File: config.mk
export PLATFORM = ihp-sg13g2
export DESIGN_NAME = fp32_mul_seq
export DESIGN_NICKNAME = d
export VERILOG_FILES = /design/src/rtl/fp32_mul_seq.sv
export SDC_FILE = /design/constraint.sdc
export NUM_CORES = 1
export LEC_CHECK = 0
export ABC_AREA = 1
export BUFFER_PORTS_ARGS = -buffer_cell sg13g2_buf_4
export CORE_MARGIN = 25
export CORE_UTILIZATION = 61
export CTS_CLUSTER_DIAMETER = 200
export DETAILED_ROUTE_END_ITERATION = 10
export GPL_TIMING_DRIVEN = 0
export PLACE_DENSITY = 0.81
export SLEW_MARGIN = 5
export SYNTH_ARGS = -nofsm -noshare
export SYNTH_HDL_FRONTEND = slang
export SYNTH_SLANG_ARGS = --single-unit
File: constraint.sdc
create_clock -name clk -period 4.9 [get_ports clk]
set_input_delay 0.49 -clock clk [delete_from_list [all_inputs] [get_ports clk]]
set_output_delay 0.49 -clock clk [all_outputs]
set_load 0.05 [all_outputs]
File: src/rtl/fp32_mul_seq.sv
// ---------------------------------------------------------------------------
// fp32_mul_seq -- iterative IEEE-754 binary32 multiplier (round-to-nearest-even)
//
// The 24x24 significand product is built by shift-add, BITS_PER_CYCLE
// multiplier bits per MUL cycle. The result is then normalised, rounded and
// range-checked in a single RND cycle. Special operands (NaN, Inf, zero)
// bypass the datapath and are resolved directly on accept.
//
// Ports:
//   clk, rst_n       clock, asynchronous active-low reset
//   in_valid/in_ready operand handshake (a, b accepted when both high)
//   a, b             binary32 multiplicand / multiplier
//   out_valid/out_ready result handshake (y and flags held until taken)
//   y                binary32 product
//   exc_invalid, exc_overflow, exc_underflow, exc_inexact
//                    exception flags, meaningful only while out_valid=1
//
// Handshake semantics: a transfer happens on a rising clk edge where valid
// and ready are both high. in_ready is high only in IDLE; out_valid is high
// only in DONE, where y and the flags stay constant until the transfer.
// ---------------------------------------------------------------------------
module fp32_mul_seq #(
    parameter int BITS_PER_CYCLE = 1
) (
    input  logic        clk,
    input  logic        rst_n,
    input  logic        in_valid,
    output logic        in_ready,
    input  logic [31:0] a,
    input  logic [31:0] b,
    output logic        out_valid,
    input  logic        out_ready,
    output logic [31:0] y,
    output logic        exc_invalid,
    output logic        exc_overflow,
    output logic        exc_underflow,
    output logic        exc_inexact
);
    localparam int         N    = 24 / BITS_PER_CYCLE;
    localparam logic [4:0] LAST = 5'(N - 1);

    typedef enum logic [1:0] {IDLE, MUL, RND, DONE} state_t;
    state_t state;

    logic               sign_q;
    logic [23:0]        mb_q;    // multiplier, consumed from the LSB end
    logic [47:0]        mc_q;    // multiplicand, shifted up to the current weight
    logic [47:0]        acc_q;   // partial-product accumulator
    logic signed [9:0]  e_q;     // biased product exponent before normalisation
    logic [4:0]         cnt_q;

    // Leading zeros of a 24-bit significand (24 when all zero).
    function automatic logic [4:0] lzc24(input logic [23:0] v);
        logic [4:0] lz;
        lz = 5'd24;
        for (int i = 0; i < 24; i++) begin
            if (v[i]) lz = 5'(23 - i);
        end
        return lz;
    endfunction

    // ---------------- operand decode (used on accept) ----------------
    logic [7:0]  ea, eb;
    logic [22:0] fa, fb;
    logic        a_nan, b_nan, a_inf, b_inf, a_zero, b_zero, sign_in;
    assign ea      = a[30:23];
    assign eb      = b[30:23];
    assign fa      = a[22:0];
    assign fb      = b[22:0];
    assign a_nan   = (ea == 8'hff) && (fa != 23'd0);
    assign b_nan   = (eb == 8'hff) && (fb != 23'd0);
    assign a_inf   = (ea == 8'hff) && (fa == 23'd0);
    assign b_inf   = (eb == 8'hff) && (fb == 23'd0);
    assign a_zero  = (ea == 8'h00) && (fa == 23'd0);
    assign b_zero  = (eb == 8'h00) && (fb == 23'd0);
    assign sign_in = a[31] ^ b[31];

    // Subnormals are normalised up front so the datapath always sees a
    // significand with bit 23 set; the exponent absorbs the shift.
    logic [23:0]       sig_a, sig_b, norm_a, norm_b;
    logic [4:0]        lz_a, lz_b;
    logic signed [9:0] eff_a, eff_b, e_sum;
    assign sig_a  = {ea != 8'd0, fa};
    assign sig_b  = {eb != 8'd0, fb};
    assign lz_a   = lzc24(sig_a);
    assign lz_b   = lzc24(sig_b);
    assign norm_a = sig_a << lz_a;
    assign norm_b = sig_b << lz_b;
    assign eff_a  = (ea == 8'd0) ? (10'sd1 - $signed({5'd0, lz_a})) : $signed({2'd0, ea});
    assign eff_b  = (eb == 8'd0) ? (10'sd1 - $signed({5'd0, lz_b})) : $signed({2'd0, eb});
    assign e_sum  = eff_a + eff_b - 10'sd127;

    logic        special, spec_inv;
    logic [31:0] spec_y;
    always_comb begin
        special  = 1'b1;
        spec_inv = 1'b0;
        spec_y   = '0;
        if (a_nan || b_nan || (a_inf && b_zero) || (a_zero && b_inf)) begin
            spec_y   = 32'h7fc00000;
            spec_inv = 1'b1;
        end else if (a_inf || b_inf) begin
            spec_y = {sign_in, 8'hff, 23'd0};
        end else if (a_zero || b_zero) begin
            spec_y = {sign_in, 31'd0};
        end else begin
            special = 1'b0;
        end
    end

    // ---------------- shift-add step ----------------
    logic [47:0] partial;
    always_comb begin
        partial = '0;
        for (int k = 0; k < BITS_PER_CYCLE; k++) begin
            if (mb_q[k]) partial = partial + (mc_q << k);
        end
    end

    // ---------------- normalise / round / range ----------------
    logic signed [9:0] e_n, e_r;
    logic [22:0]       m, m_f;
    logic              g, r, st, rup;
    logic [23:0]       m_sum;
    logic [9:0]        s_amt;
    logic [26:0]       v, vs, lost_mask;
    logic [23:0]       tm, t_res;
    logic              tg, tr, ts;
    logic [31:0]       rnd_y;
    logic              rnd_ovf, rnd_unf, rnd_inx;

    always_comb begin
        // Product of two normalised significands lies in [2^46, 2^48).
        if (acc_q[47]) begin
            e_n = e_q + 10'sd1;
            m   = acc_q[46:24];
            g   = acc_q[23];
            r   = acc_q[22];
            st  = |acc_q[21:0];
        end else begin
            e_n = e_q;
            m   = acc_q[45:23];
            g   = acc_q[22];
            r   = acc_q[21];
            st  = |acc_q[20:0];
        end
        rup   = g & (r | st | m[0]);
        m_sum = {1'b0, m} + {23'd0, rup};
        e_r   = m_sum[23] ? (e_n + 10'sd1) : e_n;
        m_f   = m_sum[23] ? 23'd0 : m_sum[22:0];

        // Tiny path: denormalise by 1-e (capped at 26, beyond which every
        // bit lands in sticky anyway), then round again at the new LSB.
        s_amt     = (e_n < -10'sd25) ? 10'd26 : $unsigned(10'sd1 - e_n);
        v         = {1'b1, m, g, r, st};
        vs        = v >> s_amt;
        lost_mask = ~({27{1'b1}} << s_amt);
        tm        = vs[26:3];
        tg        = vs[2];
        tr        = vs[1];
        ts        = vs[0] | (|(v & lost_mask));
        // A carry into bit 23 lands in the exponent LSB, giving exponent 1.
        t_res     = tm + {23'd0, tg & (tr | ts | tm[0])};

        rnd_y   = '0;
        rnd_ovf = 1'b0;
        rnd_unf = 1'b0;
        rnd_inx = 1'b0;
        if (e_n <= 10'sd0) begin
            rnd_y   = {sign_q, 7'd0, t_res};
            rnd_inx = tg | tr | ts;
            rnd_unf = tg | tr | ts;
        end else if (e_r >= 10'sd255) begin
            rnd_y   = {sign_q, 8'hff, 23'd0};
            rnd_ovf = 1'b1;
            rnd_inx = 1'b1;
        end else begin
            rnd_y   = {sign_q, e_r[7:0], m_f};
            rnd_inx = g | r | st;
        end
    end

    // ---------------- control FSM ----------------
    always_ff @(posedge clk or negedge rst_n) begin
        if (!rst_n) begin
            state         <= IDLE;
            in_ready      <= 1'b1;
            out_valid     <= 1'b0;
            y             <= '0;
            exc_invalid   <= 1'b0;
            exc_overflow  <= 1'b0;
            exc_underflow <= 1'b0;
            exc_inexact   <= 1'b0;
            sign_q        <= 1'b0;
            mb_q          <= '0;
            mc_q          <= '0;
            acc_q         <= '0;
            e_q           <= '0;
            cnt_q         <= '0;
        end else begin
            case (state)
                IDLE: begin
                    if (in_valid) begin
                        sign_q   <= sign_in;
                        in_ready <= 1'b0;
                        if (special) begin
                            y           <= spec_y;
                            exc_invalid <= spec_inv;
                            out_valid   <= 1'b1;
                            state       <= DONE;
                        end else begin
                            mb_q  <= norm_b;
                            mc_q  <= {24'd0, norm_a};
                            acc_q <= '0;
                            e_q   <= e_sum;
                            cnt_q <= '0;
                            state <= MUL;
                        end
                    end
                end
                MUL: begin
                    acc_q <= acc_q + partial;
                    mc_q  <= mc_q << BITS_PER_CYCLE;
                    mb_q  <= mb_q >> BITS_PER_CYCLE;
                    cnt_q <= cnt_q + 5'd1;
                    if (cnt_q == LAST) state <= RND;
                end
                RND: begin
                    y             <= rnd_y;
                    exc_overflow  <= rnd_ovf;
                    exc_underflow <= rnd_unf;
                    exc_inexact   <= rnd_inx;
                    out_valid     <= 1'b1;
                    state         <= DONE;
                end
                DONE: begin
                    if (out_ready) begin
                        out_valid     <= 1'b0;
                        exc_invalid   <= 1'b0;
                        exc_overflow  <= 1'b0;
                        exc_underflow <= 1'b0;
                        exc_inexact   <= 1'b0;
                        in_ready      <= 1'b1;
                        state         <= IDLE;
                    end
                end
                default: state <= IDLE;
            endcase
        end
    end
endmodule

==> impl_results.md, run 1 <==
* Hold crit path type: reg2reg
* Synth cell count leaders: nand2_1, inv_1, o21ai_1
* Failing checks: fanout limit
* Total CTS buffers at 49
* Yosys warns at 1
* Mapped Avg Cell Area at 11.1 µm²
* Syn Inst Count at 2649
* Syn_nets at 2717
* Critical Path Sink Type: register
* Core Rows at 57
* Fin. Hold Viols at 0
* Clock transition at path regs at 0.03 ns
* Die width at 270 µm
* Register area at 0.00862 mm²
* Layout filler cell count at 2370
* Multi-input logic area at 0.0171 mm²
* Critical path's top delay family: simple AND/OR/NAND/NOR gates
* Tap Cells at 0
* Actual slew at the worst max-slew pin at 0.329 ns
* Final max-slew violation count at 0
* Final Setup Violations at 0
* Wirelength per Cell at 26.3 µm
* Ys flop type: dfrbpq_1
* Die outline area at 0.0727 mm²
* Port-buffer cells at 102
* Max Clock Skew at 0.0195 ns
* Fraction of layout instances using a drive strength above 1 at 9.03%
* Seq cells post-synth at 176
* Hold_buf cts at 0
* PD cells at 272 mW/mm²
* Crit path required time at 5.15 ns
* Largest net degree at the start of global routing at 17
* Distinct cells, synth at 36
* Worst Path Max Fanout at 8
* Number of global-route vias before repair at 18500
* Dpl hpwl at 64.3 mm
* Remaining antenna violation count at 0
* Peak supply drop at 0.0126 V
* Height of the die at 270 µm
* Clock Sinks at 176
* Residual DRC at 0
* Most numerous cell in the Yosys netlist: nand2_1
* Max-fanout violation count at 1
* Relative slew slack at 86.9%
* Post-synthesis sequential area ratio at 29.3%
* Initial drt markers at 1747
* Synthesized area at 0.0294 mm²
* Yosys top cell area share at 29.3%
* Ant diodes at 0
* P_leak at 1.03 µW
* Fin crit period at 4.69 ns
* Core area at 0.0472 mm²
* Routed WL at 78.0 mm
* Max_cap viols at 0
* Clock root buffer: buf_8
* CP most frequent cell: buf_4
* Clock Latency Late Sink at 0.38 ns
* Remaining Overflow, GRT at 0
* Worst Path Arrival at 4.94 ns
* Max frequency at 213 MHz
* Status: complete, but fails checks
* Initial Utilization at 62.4%
* Top post-synthesis cells by area: dfrbpq_1, nand2_1, o21ai_1
* CTS tree: done
* Layout Utilization at 71.3%
* Startpoint types: register
* Hold Slack at 0.286 ns
* Final #Nets at 3023
* CP max-delay cell: dfrbpq_1
* # IOs at 106
* P&R area growth vs syn at 14.3%
* First-pass GRT wire length at 121 mm
* Final Cycle Share at 95.6%
* H-tree Lvls at 5
* Total track usage at 13.8%
* Crit-path max cell delay at 0.21 ns
* CP Buf/Inv Count at 14
* DR vias at 19600
* Clock buffer depth at 3
* Placer's final routability congestion estimate at 0.555
* DRT Pass-1 Iters at 5
* Crit Path Category: reg2reg
* Yosys top cell by area: dfrbpq_1
* DR vias/cell at 6.60
* Initial antenna violation count at 0
-- worst reg2reg max path, delay by kind of cell, from the launching register on --
family | cells | stage delay (ns)
flops | 1 | 0.21
xor+xnor | 1 | 0.19
simple gates | 23 | 2.28
buf+inv | 14 | 1.66
compound gates | 2 | 0.21
-- logic make-up after synthesis --
family / after synthesis / share of synthesized area [%]
AO/OA/AOI/OAI: 654 / 21.1
buffers and inverters: 561 / 12.6
flip-flops: 176 / 29.3
multiplexers: 14 / 0.863
XOR/XNOR: 48 / 2.37
AND/OR/NAND/NOR: 1196 / 33.8
-- cell usage in the layout (no fill, tap or decap), types with 21 or more instances in the layout --
master / Yosys / final
nand3b_1: 26 / 26
buf_4: 8 / 112
nand2b_1: 58 / 58
buf_1: 126 / 269
nand2_2: 20 / 21
buf_8: 10 / 43
nor2b_1: 30 / 30
dfrbpq_1: 176 / 176
nor3_1: 64 / 64
a21o_1: 36 / 36
inv_1: 380 / 396
xnor2_1: 33 / 33
a21oi_1: 236 / 236
nor2_2: 21 / 21
nor2_1: 195 / 195
a22oi_1: 41 / 41
nand3_1: 242 / 242
o21ai_1: 327 / 327
nand4_1: 21 / 21
buf_2: 16 / 24
nand2_1: 466 / 465
and2_1: 25 / 25
-- metal layers --
| layer | wire length [µm] | share of wire [%] | GRT usage [%] |
|---|---|---|---|
| Metal5 | 318 | 0.41 | 0.0616 |
| Metal4 | 7990 | 10 | 1.37 |
| Metal3 | 34500 | 44 | 22.1 |
| Metal2 | 35100 | 45 | 32.9 |
-- where the power goes --
group	internal, µW	switching [µW]
Combinational	1520	3170
Sequential	2750	201
Clock	979	514
-- final cells by class --
| class | instances | area share, % |
|---|---|---|
| clock buffer | 49 | 4.47 |
| inverter | 400 | 6.67 |
| clock inverter | 16 | 0.259 |
| multi-input combinational | 1912 | 50.9 |
| timing repair buffer | 255 | 7.79 |
| sequential | 176 | 25.6 |
| buffer | 161 | 4.33 |
-- timing repair --
action | 4_1_cts | 5_1_grt
endpoints found under the setup margin | 2 | 19
setup buffers | 1 | 8
pin swaps | 0 | 5
resized for setup | 0 | 11
-- registers in the layout, summed over array words and instances (netlist names) --
name	cells
exc_inexact	1
mc_q	48
exc_overflow	1
sign_q	1
exc_invalid	1
y	32
e_q	10
cnt_q	5
in_ready	1
mb_q	24
acc_q	48
state	2
out_valid	1
exc_underflow	1
-- metrics by stage --
step           cell area, µm²  setup WS [ns]  total power [µW]  TNS [ns]  std cells
5_1_grt                 33600        -0.0293              9620   -0.0575       2969
4_1_cts                 33600         0.0150              8990         0       2961
3_3_place_gp            30900          0.954              7080         0       2751
2_1_floorplan           29400           1.54              5930         0       2649
3_5_place_dp            32000        -0.0222              7470   -0.0390       2895
6_report                33600          0.214              9140         0       2969
-- worst paths after layout --
check | from | endpoint | slack, ns | cells past startpoint
worst max register to register | acc_q[47] | y[21] | 0.21 | 40
worst max-delay path | acc_q[47] | y[21] | 0.21 | 40
worst min-delay path | mc_q[36] | mc_q[36] | 0.29 | 2
max in group asynchronous | rst_n | y[24] | 3.29 | 6
worst min register to register | mc_q[36] | mc_q[36] | 0.29 | 2
min in group asynchronous | rst_n | acc_q[5] | 0.71 | 3
(Power assumes the default switching activity.)
==> run 2, diff against run 1 <==
--- a/config.mk
+++ b/config.mk
@@ -5,15 +5,16 @@
 export SDC_FILE = /design/constraint.sdc
 export NUM_CORES = 1
 export LEC_CHECK = 0
-export ABC_AREA = 1
 export BUFFER_PORTS_ARGS = -buffer_cell sg13g2_buf_4
+export CORE_ASPECT_RATIO = 0.5
 export CORE_MARGIN = 25
 export CORE_UTILIZATION = 61
 export CTS_CLUSTER_DIAMETER = 200
 export DETAILED_ROUTE_END_ITERATION = 10
 export GPL_TIMING_DRIVEN = 0
-export PLACE_DENSITY = 0.81
+export PLACE_DENSITY = 0.8
 export SLEW_MARGIN = 5
 export SYNTH_ARGS = -nofsm -noshare
 export SYNTH_HDL_FRONTEND = slang
 export SYNTH_SLANG_ARGS = --single-unit
+export TNS_END_PERCENT = 1
==> impl_results.md, run 2 <==
* Crit path required time at 5.06 ns (-0.09 ns)
* Clock root buffer: buf_16
* Number of global-route vias before repair at 21900 (+18%)
* Hold crit path type: reg2reg
* Yosys top cell by area: dfrbpq_1
* Syn_nets at 2992 (+10%)
* Height of the die at 222 µm (-18%)
* Max_cap viols at 0 (unchanged)
* Max Clock Skew at 0.0163 ns (-0.00322 ns)
* Biggest regs: acc_q x48, mc_q x48, y x32
* Post-synthesis sequential area ratio at 23.9% (-5.4 points)
* Synthesized area at 0.0361 mm² (+23%)
* Final max-slew violation count at 0 (unchanged)
* Mapped Avg Cell Area at 12.4 µm² (+11%)
* Crit Path Category: reg2reg
* Top post-synthesis cells by area: dfrbpq_1, o21ai_1, mux2_1
* Ant diodes at 0 (unchanged)
* Yosys warns at 1 (unchanged)
* Worst Path Arrival at 4.87 ns (-0.07 ns)
* Routed WL at 105 mm (+34%)
* Remaining antenna violation count at 0 (unchanged)
* Clock Sinks at 176 (unchanged)
* Ys flop type: dfrbpq_1
* Crit-path max cell delay at 0.31 ns (+0.10 ns)
* P_leak at 1.34 µW (+30%)
* Most frequent cells in the layout: buf_1, o21ai_1, nand2_1
* Clock buffer depth at 3 (unchanged)
* Tap Cells at 0 (unchanged)
* Critical path's top delay family: buffers and inverters
* Max frequency at 212 MHz (-0.56%)
* CP Buf/Inv Count at 21 (+7)
* DR vias/cell at 7.18 (+8.8%)
* Hold_buf cts at 0 (unchanged)
* Total track usage at 15.2% (+1.4 points)
* Largest net degree at the start of global routing at 17 (unchanged)
* Total CTS buffers at 49 (unchanged)
* Actual slew at the worst max-slew pin at 0.521 ns (+0.192 ns)
* Initial drt markers at 2321 (+33%)
* Initial antenna violation count at 0 (unchanged)
* Initial Utilization at 61.8% (-0.60 points)
* Post-CTS Setup Repair Bufs at 0 (-1)
* Synth cell count leaders: o21ai_1, buf_1, nand2_1
* CP most frequent cell: buf_1
* Startpoint types: register
* Die outline area at 0.0876 mm² (+20%)
* Core Rows at 45 (-21%)
* Die width at 394 µm (+46%)
* H-tree Lvls at 5 (unchanged)
* Syn Inst Count at 2924 (+10%)
* Seq cells post-synth at 176 (unchanged)
* P&R area growth vs syn at 13.2%
* Remaining Overflow, GRT at 0 (unchanged)
* Worst Path Max Fanout at 8 (unchanged)
* # IOs at 106 (unchanged)
* Failing checks: fanout limit
* Final Cycle Share at 96.2% (+0.54 points)
* Dpl hpwl at 83.8 mm (+30%)
* Clock transition at path regs at 0.02 ns (about the same)
* Most common cell after layout, fill and taps aside: buf_1
* Crit path cell chain: buf_2 -> buf_8 -> buf_1 -> buf_8 -> buf_1 -> buf_4 -> buf_2 -> buf_1 -> buf_2 -> buf_1 -> buf_2 -> buf_1 -> buf_1 -> buf_2 -> buf_1 -> buf_1 -> buf_2 -> buf_1 -> buf_1 -> buf_1 -> buf_2 -> a21oi_1 -> o21ai_1 -> o21ai_1
* Max-fanout violation count at 1 (unchanged)
* Setup TNS Final at 0 ns (unchanged)
* Clock Latency Late Sink at 0.31 ns (-0.07 ns)
* Layout Utilization at 70.0% (-1.4 points)
* RSZ-0062 raised after global routing: no
* Final #Nets at 3325 (+10%)
* Final Setup Violations at 0 (unchanged)
* Wirelength per Cell at 32.0 µm (+22%)
* CP max-delay cell: buf_1
* CTS tree: done
* Core area at 0.0585 mm² (+24%)
* Placer's final routability congestion estimate at 0.574 (+3.4%)
* DRT Pass-1 Iters at 7 (+2)
* Yosys top cell area share at 23.9% (-5.4 points)
* Relative slew slack at 79.2% (-7.7 points)
* PD cells at 284 mW/mm² (+4.6%)
* Status: complete, but fails checks
* Critical Path Sink Type: register
* Most numerous cell in the Yosys netlist: o21ai_1
* Fin crit period at 4.71 ns (+0.0263 ns)
* Residual DRC at 0 (unchanged)
* DR vias at 23500 (+20%)
* Peak supply drop at 0.00928 V (-27%)
* Fin. Hold Viols at 0 (unchanged)
* Fraction of layout instances using a drive strength above 1 at 7.67% (-1.4 points)
* First-pass GRT wire length at 156 mm (+29%)
* Port-buffer cells at 58 (-43%)
* Distinct cells, synth at 39 (+8.3%)
-- run 2: where the power goes --
group	internal [µW]	switching (µW)
sequential	2800	152
clock	1460	599
combinational	2440	4170
total	6700	4920
-- run 2: path summary, 6_finish.rpt --
check	from	endpoint	slack, ns	cells past startpoint
setup / recovery	mb_q[0]	acc_q[41]	0.19	24
hold / removal	mb_q[18]	mb_q[17]	0.28	2
setup reg to reg	mb_q[0]	acc_q[41]	0.19	24
hold reg to reg	mb_q[18]	mb_q[17]	0.28	2
max in group asynchronous	rst_n	mb_q[4]	3.25	6
min in group asynchronous	rst_n	y[20]	0.89	3
-- run 2: metal layers --
layer   routed length, µm  GRT usage, %  part of all wire (%)  vias up
Metal5                729        0.0738                  0.70        -
Metal4              11100          1.63                    11       92
Metal3              49100          25.8                    47     1654
Metal2              43800          34.1                    42    10700
Metal1                  -             -                     -    11000
-- run 2: metrics by stage --
step           std cells  power, µW  hold WS (ns)  cell area [µm²]  setup slack [ns]
6_report            3271      11600         0.285            40900             0.187
3_5_place_dp        3206       9300         0.274            38600             0.130
5_1_grt             3271      12100         0.298            40900           0.00753
2_1_floorplan       2924       7240         0.262            36100              2.07
4_1_cts             3271      11400         0.280            40900             0.101
3_3_place_gp        2982       8770         0.271            37000              1.50
-- run 2: cell families after synthesis --
| logic type | count (synthesis) | share of synthesized area, % |
|---|---|---|
| flip-flops | 176 | 23.9 |
| XOR/XNOR | 115 | 4.62 |
| AND/OR/NAND/NOR | 1108 | 26.8 |
| buffers and inverters | 545 | 12.3 |
| AO/OA/AOI/OAI | 823 | 22.7 |
| multiplexers | 157 | 9.66 |
-- run 2: worst reg2reg max path, stage delays in order, from the launching register on --
cell      delay, ns
dfrbpq_1       0.16
buf_2          0.13
buf_8          0.10
buf_1          0.19
buf_8          0.13
buf_1          0.21
buf_4          0.18
buf_2          0.10
buf_1          0.25
buf_2          0.17
buf_1          0.20
buf_2          0.19
buf_1          0.31
buf_1          0.19
buf_2          0.12
buf_1          0.25
buf_1          0.23
buf_2          0.23
buf_1          0.21
buf_1          0.27
buf_1          0.22
buf_2          0.23
a21oi_1        0.10
o21ai_1        0.10
o21ai_1        0.10
-- run 2: layout make-up --
| cell class | instances | area (µm²) |
|---|---|---|
| timing repair buffer | 282 | 2470 |
| sequential | 176 | 8620 |
| inverter | 126 | 689 |
| multi-input combinational | 2203 | 23100 |
| clock inverter | 16 | 87.1 |
| clock buffer | 49 | 2220 |
| fill | 2981 | 17500 |
| buffer | 419 | 3770 |
-- run 2: what timing repair did --
action / 4_1_cts / 5_1_grt
endpoints found under the hold margin: 0 / 0
setup endpoints to repair: 0 / 9
gates resized for setup: 0 / 3
==> run 3, diff against run 2 <==
--- a/config.mk
+++ b/config.mk
@@ -6,14 +6,15 @@
 export NUM_CORES = 1
 export LEC_CHECK = 0
 export BUFFER_PORTS_ARGS = -buffer_cell sg13g2_buf_4
+export CELL_PAD_IN_SITES_DETAIL_PLACEMENT = 0
+export CELL_PAD_IN_SITES_GLOBAL_PLACEMENT = 2
 export CORE_ASPECT_RATIO = 0.5
 export CORE_MARGIN = 25
-export CORE_UTILIZATION = 61
+export CORE_UTILIZATION = 43
 export CTS_CLUSTER_DIAMETER = 200
 export DETAILED_ROUTE_END_ITERATION = 10
 export GPL_TIMING_DRIVEN = 0
-export PLACE_DENSITY = 0.8
-export SLEW_MARGIN = 5
+export PLACE_DENSITY_LB_ADDON = 0.1
 export SYNTH_ARGS = -nofsm -noshare
 export SYNTH_HDL_FRONTEND = slang
 export SYNTH_SLANG_ARGS = --single-unit
==> impl_results.md, run 3 (same netlist as run 2, synthesis figures left out) <==
* Post-CTS Setup Repair Bufs at 0 (unchanged)
* RSZ-0062 raised after global routing: no
* P_leak at 2.74 µW (+100%)
* Worst Path Max Fanout at 8 (unchanged)
* Largest net degree at the start of global routing at 17 (unchanged)
* CP most frequent cell: buf_2
* Critical path's top delay family: buffers and inverters
* Final Power at 11800 µW (+1.5%)
* Clock Sinks at 176 (unchanged)
* Actual slew at the worst max-slew pin at 0.528 ns (+0.00699 ns)
* Final max-slew violation count at 0 (unchanged)
* CTS tree: done
* Worst R2R End: acc_q[41]
* Initial drt markers at 1737 (-25%)
* PD cells at 288 mW/mm² (+1.4%)
* Max_cap viols at 0 (unchanged)
* Crit path required time at 5.05 ns (about the same)
* DRT Pass-1 Iters at 5 (-2)
* Final Setup Violations at 0 (unchanged)
* Hold Crit Depth at 2 (unchanged)
* Dpl cells at 3208 (+0.062%)
* CP max-delay cell: buf_2
* Register-to-Register Path Depth at 24 (unchanged)
* WHS Endpoint: mb_q[1]
* Crit Path Category: reg2reg
* Height of the die at 255 µm (+15%)
* Biggest regs: acc_q x48, mc_q x48, y x32
* DR vias/cell at 6.86 (-4.4%)
* HP Start: mb_q[2]
* Most frequent cells in the layout: buf_1, o21ai_1, nand2_1
* Die outline area at 0.117 mm² (+34%)
* # IOs at 106 (unchanged)
* Post-Place Cell Area at 0.0386 mm² (about the same)
* Initial Utilization at 44.1% (-18 points)
* Multi-input logic area at 0.0231 mm² (unchanged)
* Dpl hpwl at 95.4 mm (+14%)
* Clock transition at path regs at 0.03 ns (about the same)
* Remaining Overflow, GRT at 0 (unchanged)
* Relative slew slack at 79.0% (-0.28 points)
* Core area at 0.0820 mm² (+40%)
* Placer's final routability congestion estimate at 0.529 (-7.8%)
* First-pass GRT wire length at 170 mm (+9.0%)
* Layout filler cell count at 5140 (+72%)
* Remaining antenna violation count at 0 (unchanged)
* Layout Cells excl Fill at 3273 (+0.061%)
* Critical Path Sink Type: register
* DR vias at 22500 (-4.4%)
* Peak supply drop at 0.00904 V (-2.7%)
* Total track usage at 12.6% (-2.5 points)
* Wirelength per Cell at 35.6 µm (+11%)
* Number of global-route vias before repair at 22500 (+2.8%)
* Finished Cell Area at 0.0409 mm² (about the same)
* Tap Cells at 0 (unchanged)
* Layout Utilization at 49.9% (-20 points)
* Max frequency at 214 MHz (+0.94%)
* Max Clock Skew at 0.0324 ns (+0.0161 ns)
* Clock buffer depth at 3 (unchanged)
* Hold crit path type: reg2reg
* Final #Nets at 3327 (+0.060%)
* Fin crit period at 4.67 ns (-0.0440 ns)
* Failing checks: fanout limit
* Core Rows at 53 (+18%)
* Crit-path max cell delay at 0.27 ns (-0.04 ns)
* Final Cycle Share at 95.3% (-0.90 points)
* Port-buffer cells at 58 (unchanged)
* Register area at 0.00862 mm² (unchanged)
* Worst R2R Start: mb_q[0]
* Residual DRC at 0 (unchanged)
* Reg2reg setup slack at 0.23 ns (+0.04 ns)
* Fraction of layout instances using a drive strength above 1 at 7.79% (+0.12 points)
* Status: complete, but fails checks
* H-tree Lvls at 5 (unchanged)
* Max-fanout violation count at 1 (unchanged)
* Worst Path Arrival at 4.82 ns (-0.05 ns)
* Clock root buffer: buf_16
* Crit path cell chain: buf_2 -> buf_8 -> buf_8 -> buf_1 -> buf_4 -> buf_1 -> buf_2 -> buf_2 -> buf_2 -> buf_1 -> buf_2 -> buf_2 -> buf_1 -> buf_2 -> buf_2 -> buf_1 -> buf_2 -> buf_1 -> buf_2 -> buf_1 -> buf_2 -> a21oi_1 -> o21ai_1 -> o21ai_1
* Die width at 460 µm (+17%)
* Fin. Hold Viols at 0 (unchanged)
* CP Buf/Inv Count at 21 (unchanged)
* P&R area growth vs syn at 13.3% (about the same)
* Startpoint types: register
* Routed WL at 117 mm (+11%)
* Total CTS buffers at 49 (unchanged)
* Most common cell after layout, fill and taps aside: buf_1
* Clock Latency Late Sink at 0.32 ns (about the same)
* Ant diodes at 0 (unchanged)
* Initial antenna violation count at 0 (unchanged)
run 3: cell count changes in the layout (fill, tap and decap cells not counted), sizes merged:
cell,delta
buf,+2
run 3: report_power, final:
part / total (µW) / internal, µW / switching [µW]
combinational: 6760 / 2450 / 4310
clock: 2090 / 1460 / 626
sequential: 2940 / 2800 / 144
total: 11800 / 6710 / 5080
run 3: how the worst max path moves through the flow:
stage | from | endpoint | slack [ns] | depth (start not counted)
3_5_place_dp | mb_q[0] | acc_q[41] | -0.33 | 24
2_1_floorplan | e_q[7] | y[20] | 2.07 | 20
5_1_grt | mb_q[0] | acc_q[41] | 0.03 | 24
6_report | mb_q[0] | acc_q[41] | 0.23 | 24
4_1_cts | mb_q[0] | acc_q[41] | 0.003 | 24
3_3_place_gp | mb_q[0] | acc_q[41] | 1.11 | 14
run 3: repair_timing:
action / in CTS / in global routing
gates resized for setup: 4 / 3
hold buffers: 0 / 0
endpoints found under the setup margin: 9 / 10
run 3: per-stage QoR:
| stage | setup WS [ns] | setup TNS, ns | hold slack (ns) |
|---|---|---|---|
| after floorplan | 2.07 | 0 | 0.262 |
| final | 0.231 | 0 | 0.280 |
| after detailed placement | -0.327 | -2.45 | 0.276 |
| after global routing | 0.0262 | 0 | 0.290 |
| after CTS | 0.00283 | 0 | 0.275 |
| after global placement | 1.11 | 0 | 0.271 |
run 3: per-layer routing:
metal	wire length (µm)	vias up	global-route usage, %
Metal5	240	-	0
Metal4	5660	33	0.363
Metal3	59200	775	23.6
Metal2	51400	10600	26.7
Metal1	-	11000	-
run 3: worst register-to-register path, stage by stage (launching register included):
cell and delay, ns:
dfrbpq_1 0.16, buf_2 0.14, buf_8 0.11, buf_8 0.07, buf_1 0.19, buf_4 0.16, buf_1 0.24, buf_2 0.17
buf_2 0.18, buf_2 0.15, buf_1 0.25, buf_2 0.22, buf_2 0.23, buf_1 0.16, buf_2 0.14, buf_2 0.19
buf_1 0.22, buf_2 0.24, buf_1 0.22, buf_2 0.22, buf_1 0.24, buf_2 0.27, a21oi_1 0.12, o21ai_1 0.10
o21ai_1 0.12
run 3: area by class of cell:
class / instances / share of cell area (%)
buffer: 419 / 9.21
timing repair buffer: 284 / 6.09
inverter: 126 / 1.68
multi-input combinational: 2203 / 56.3
sequential: 176 / 21.1
clock inverter: 16 / 0.213
clock buffer: 49 / 5.43
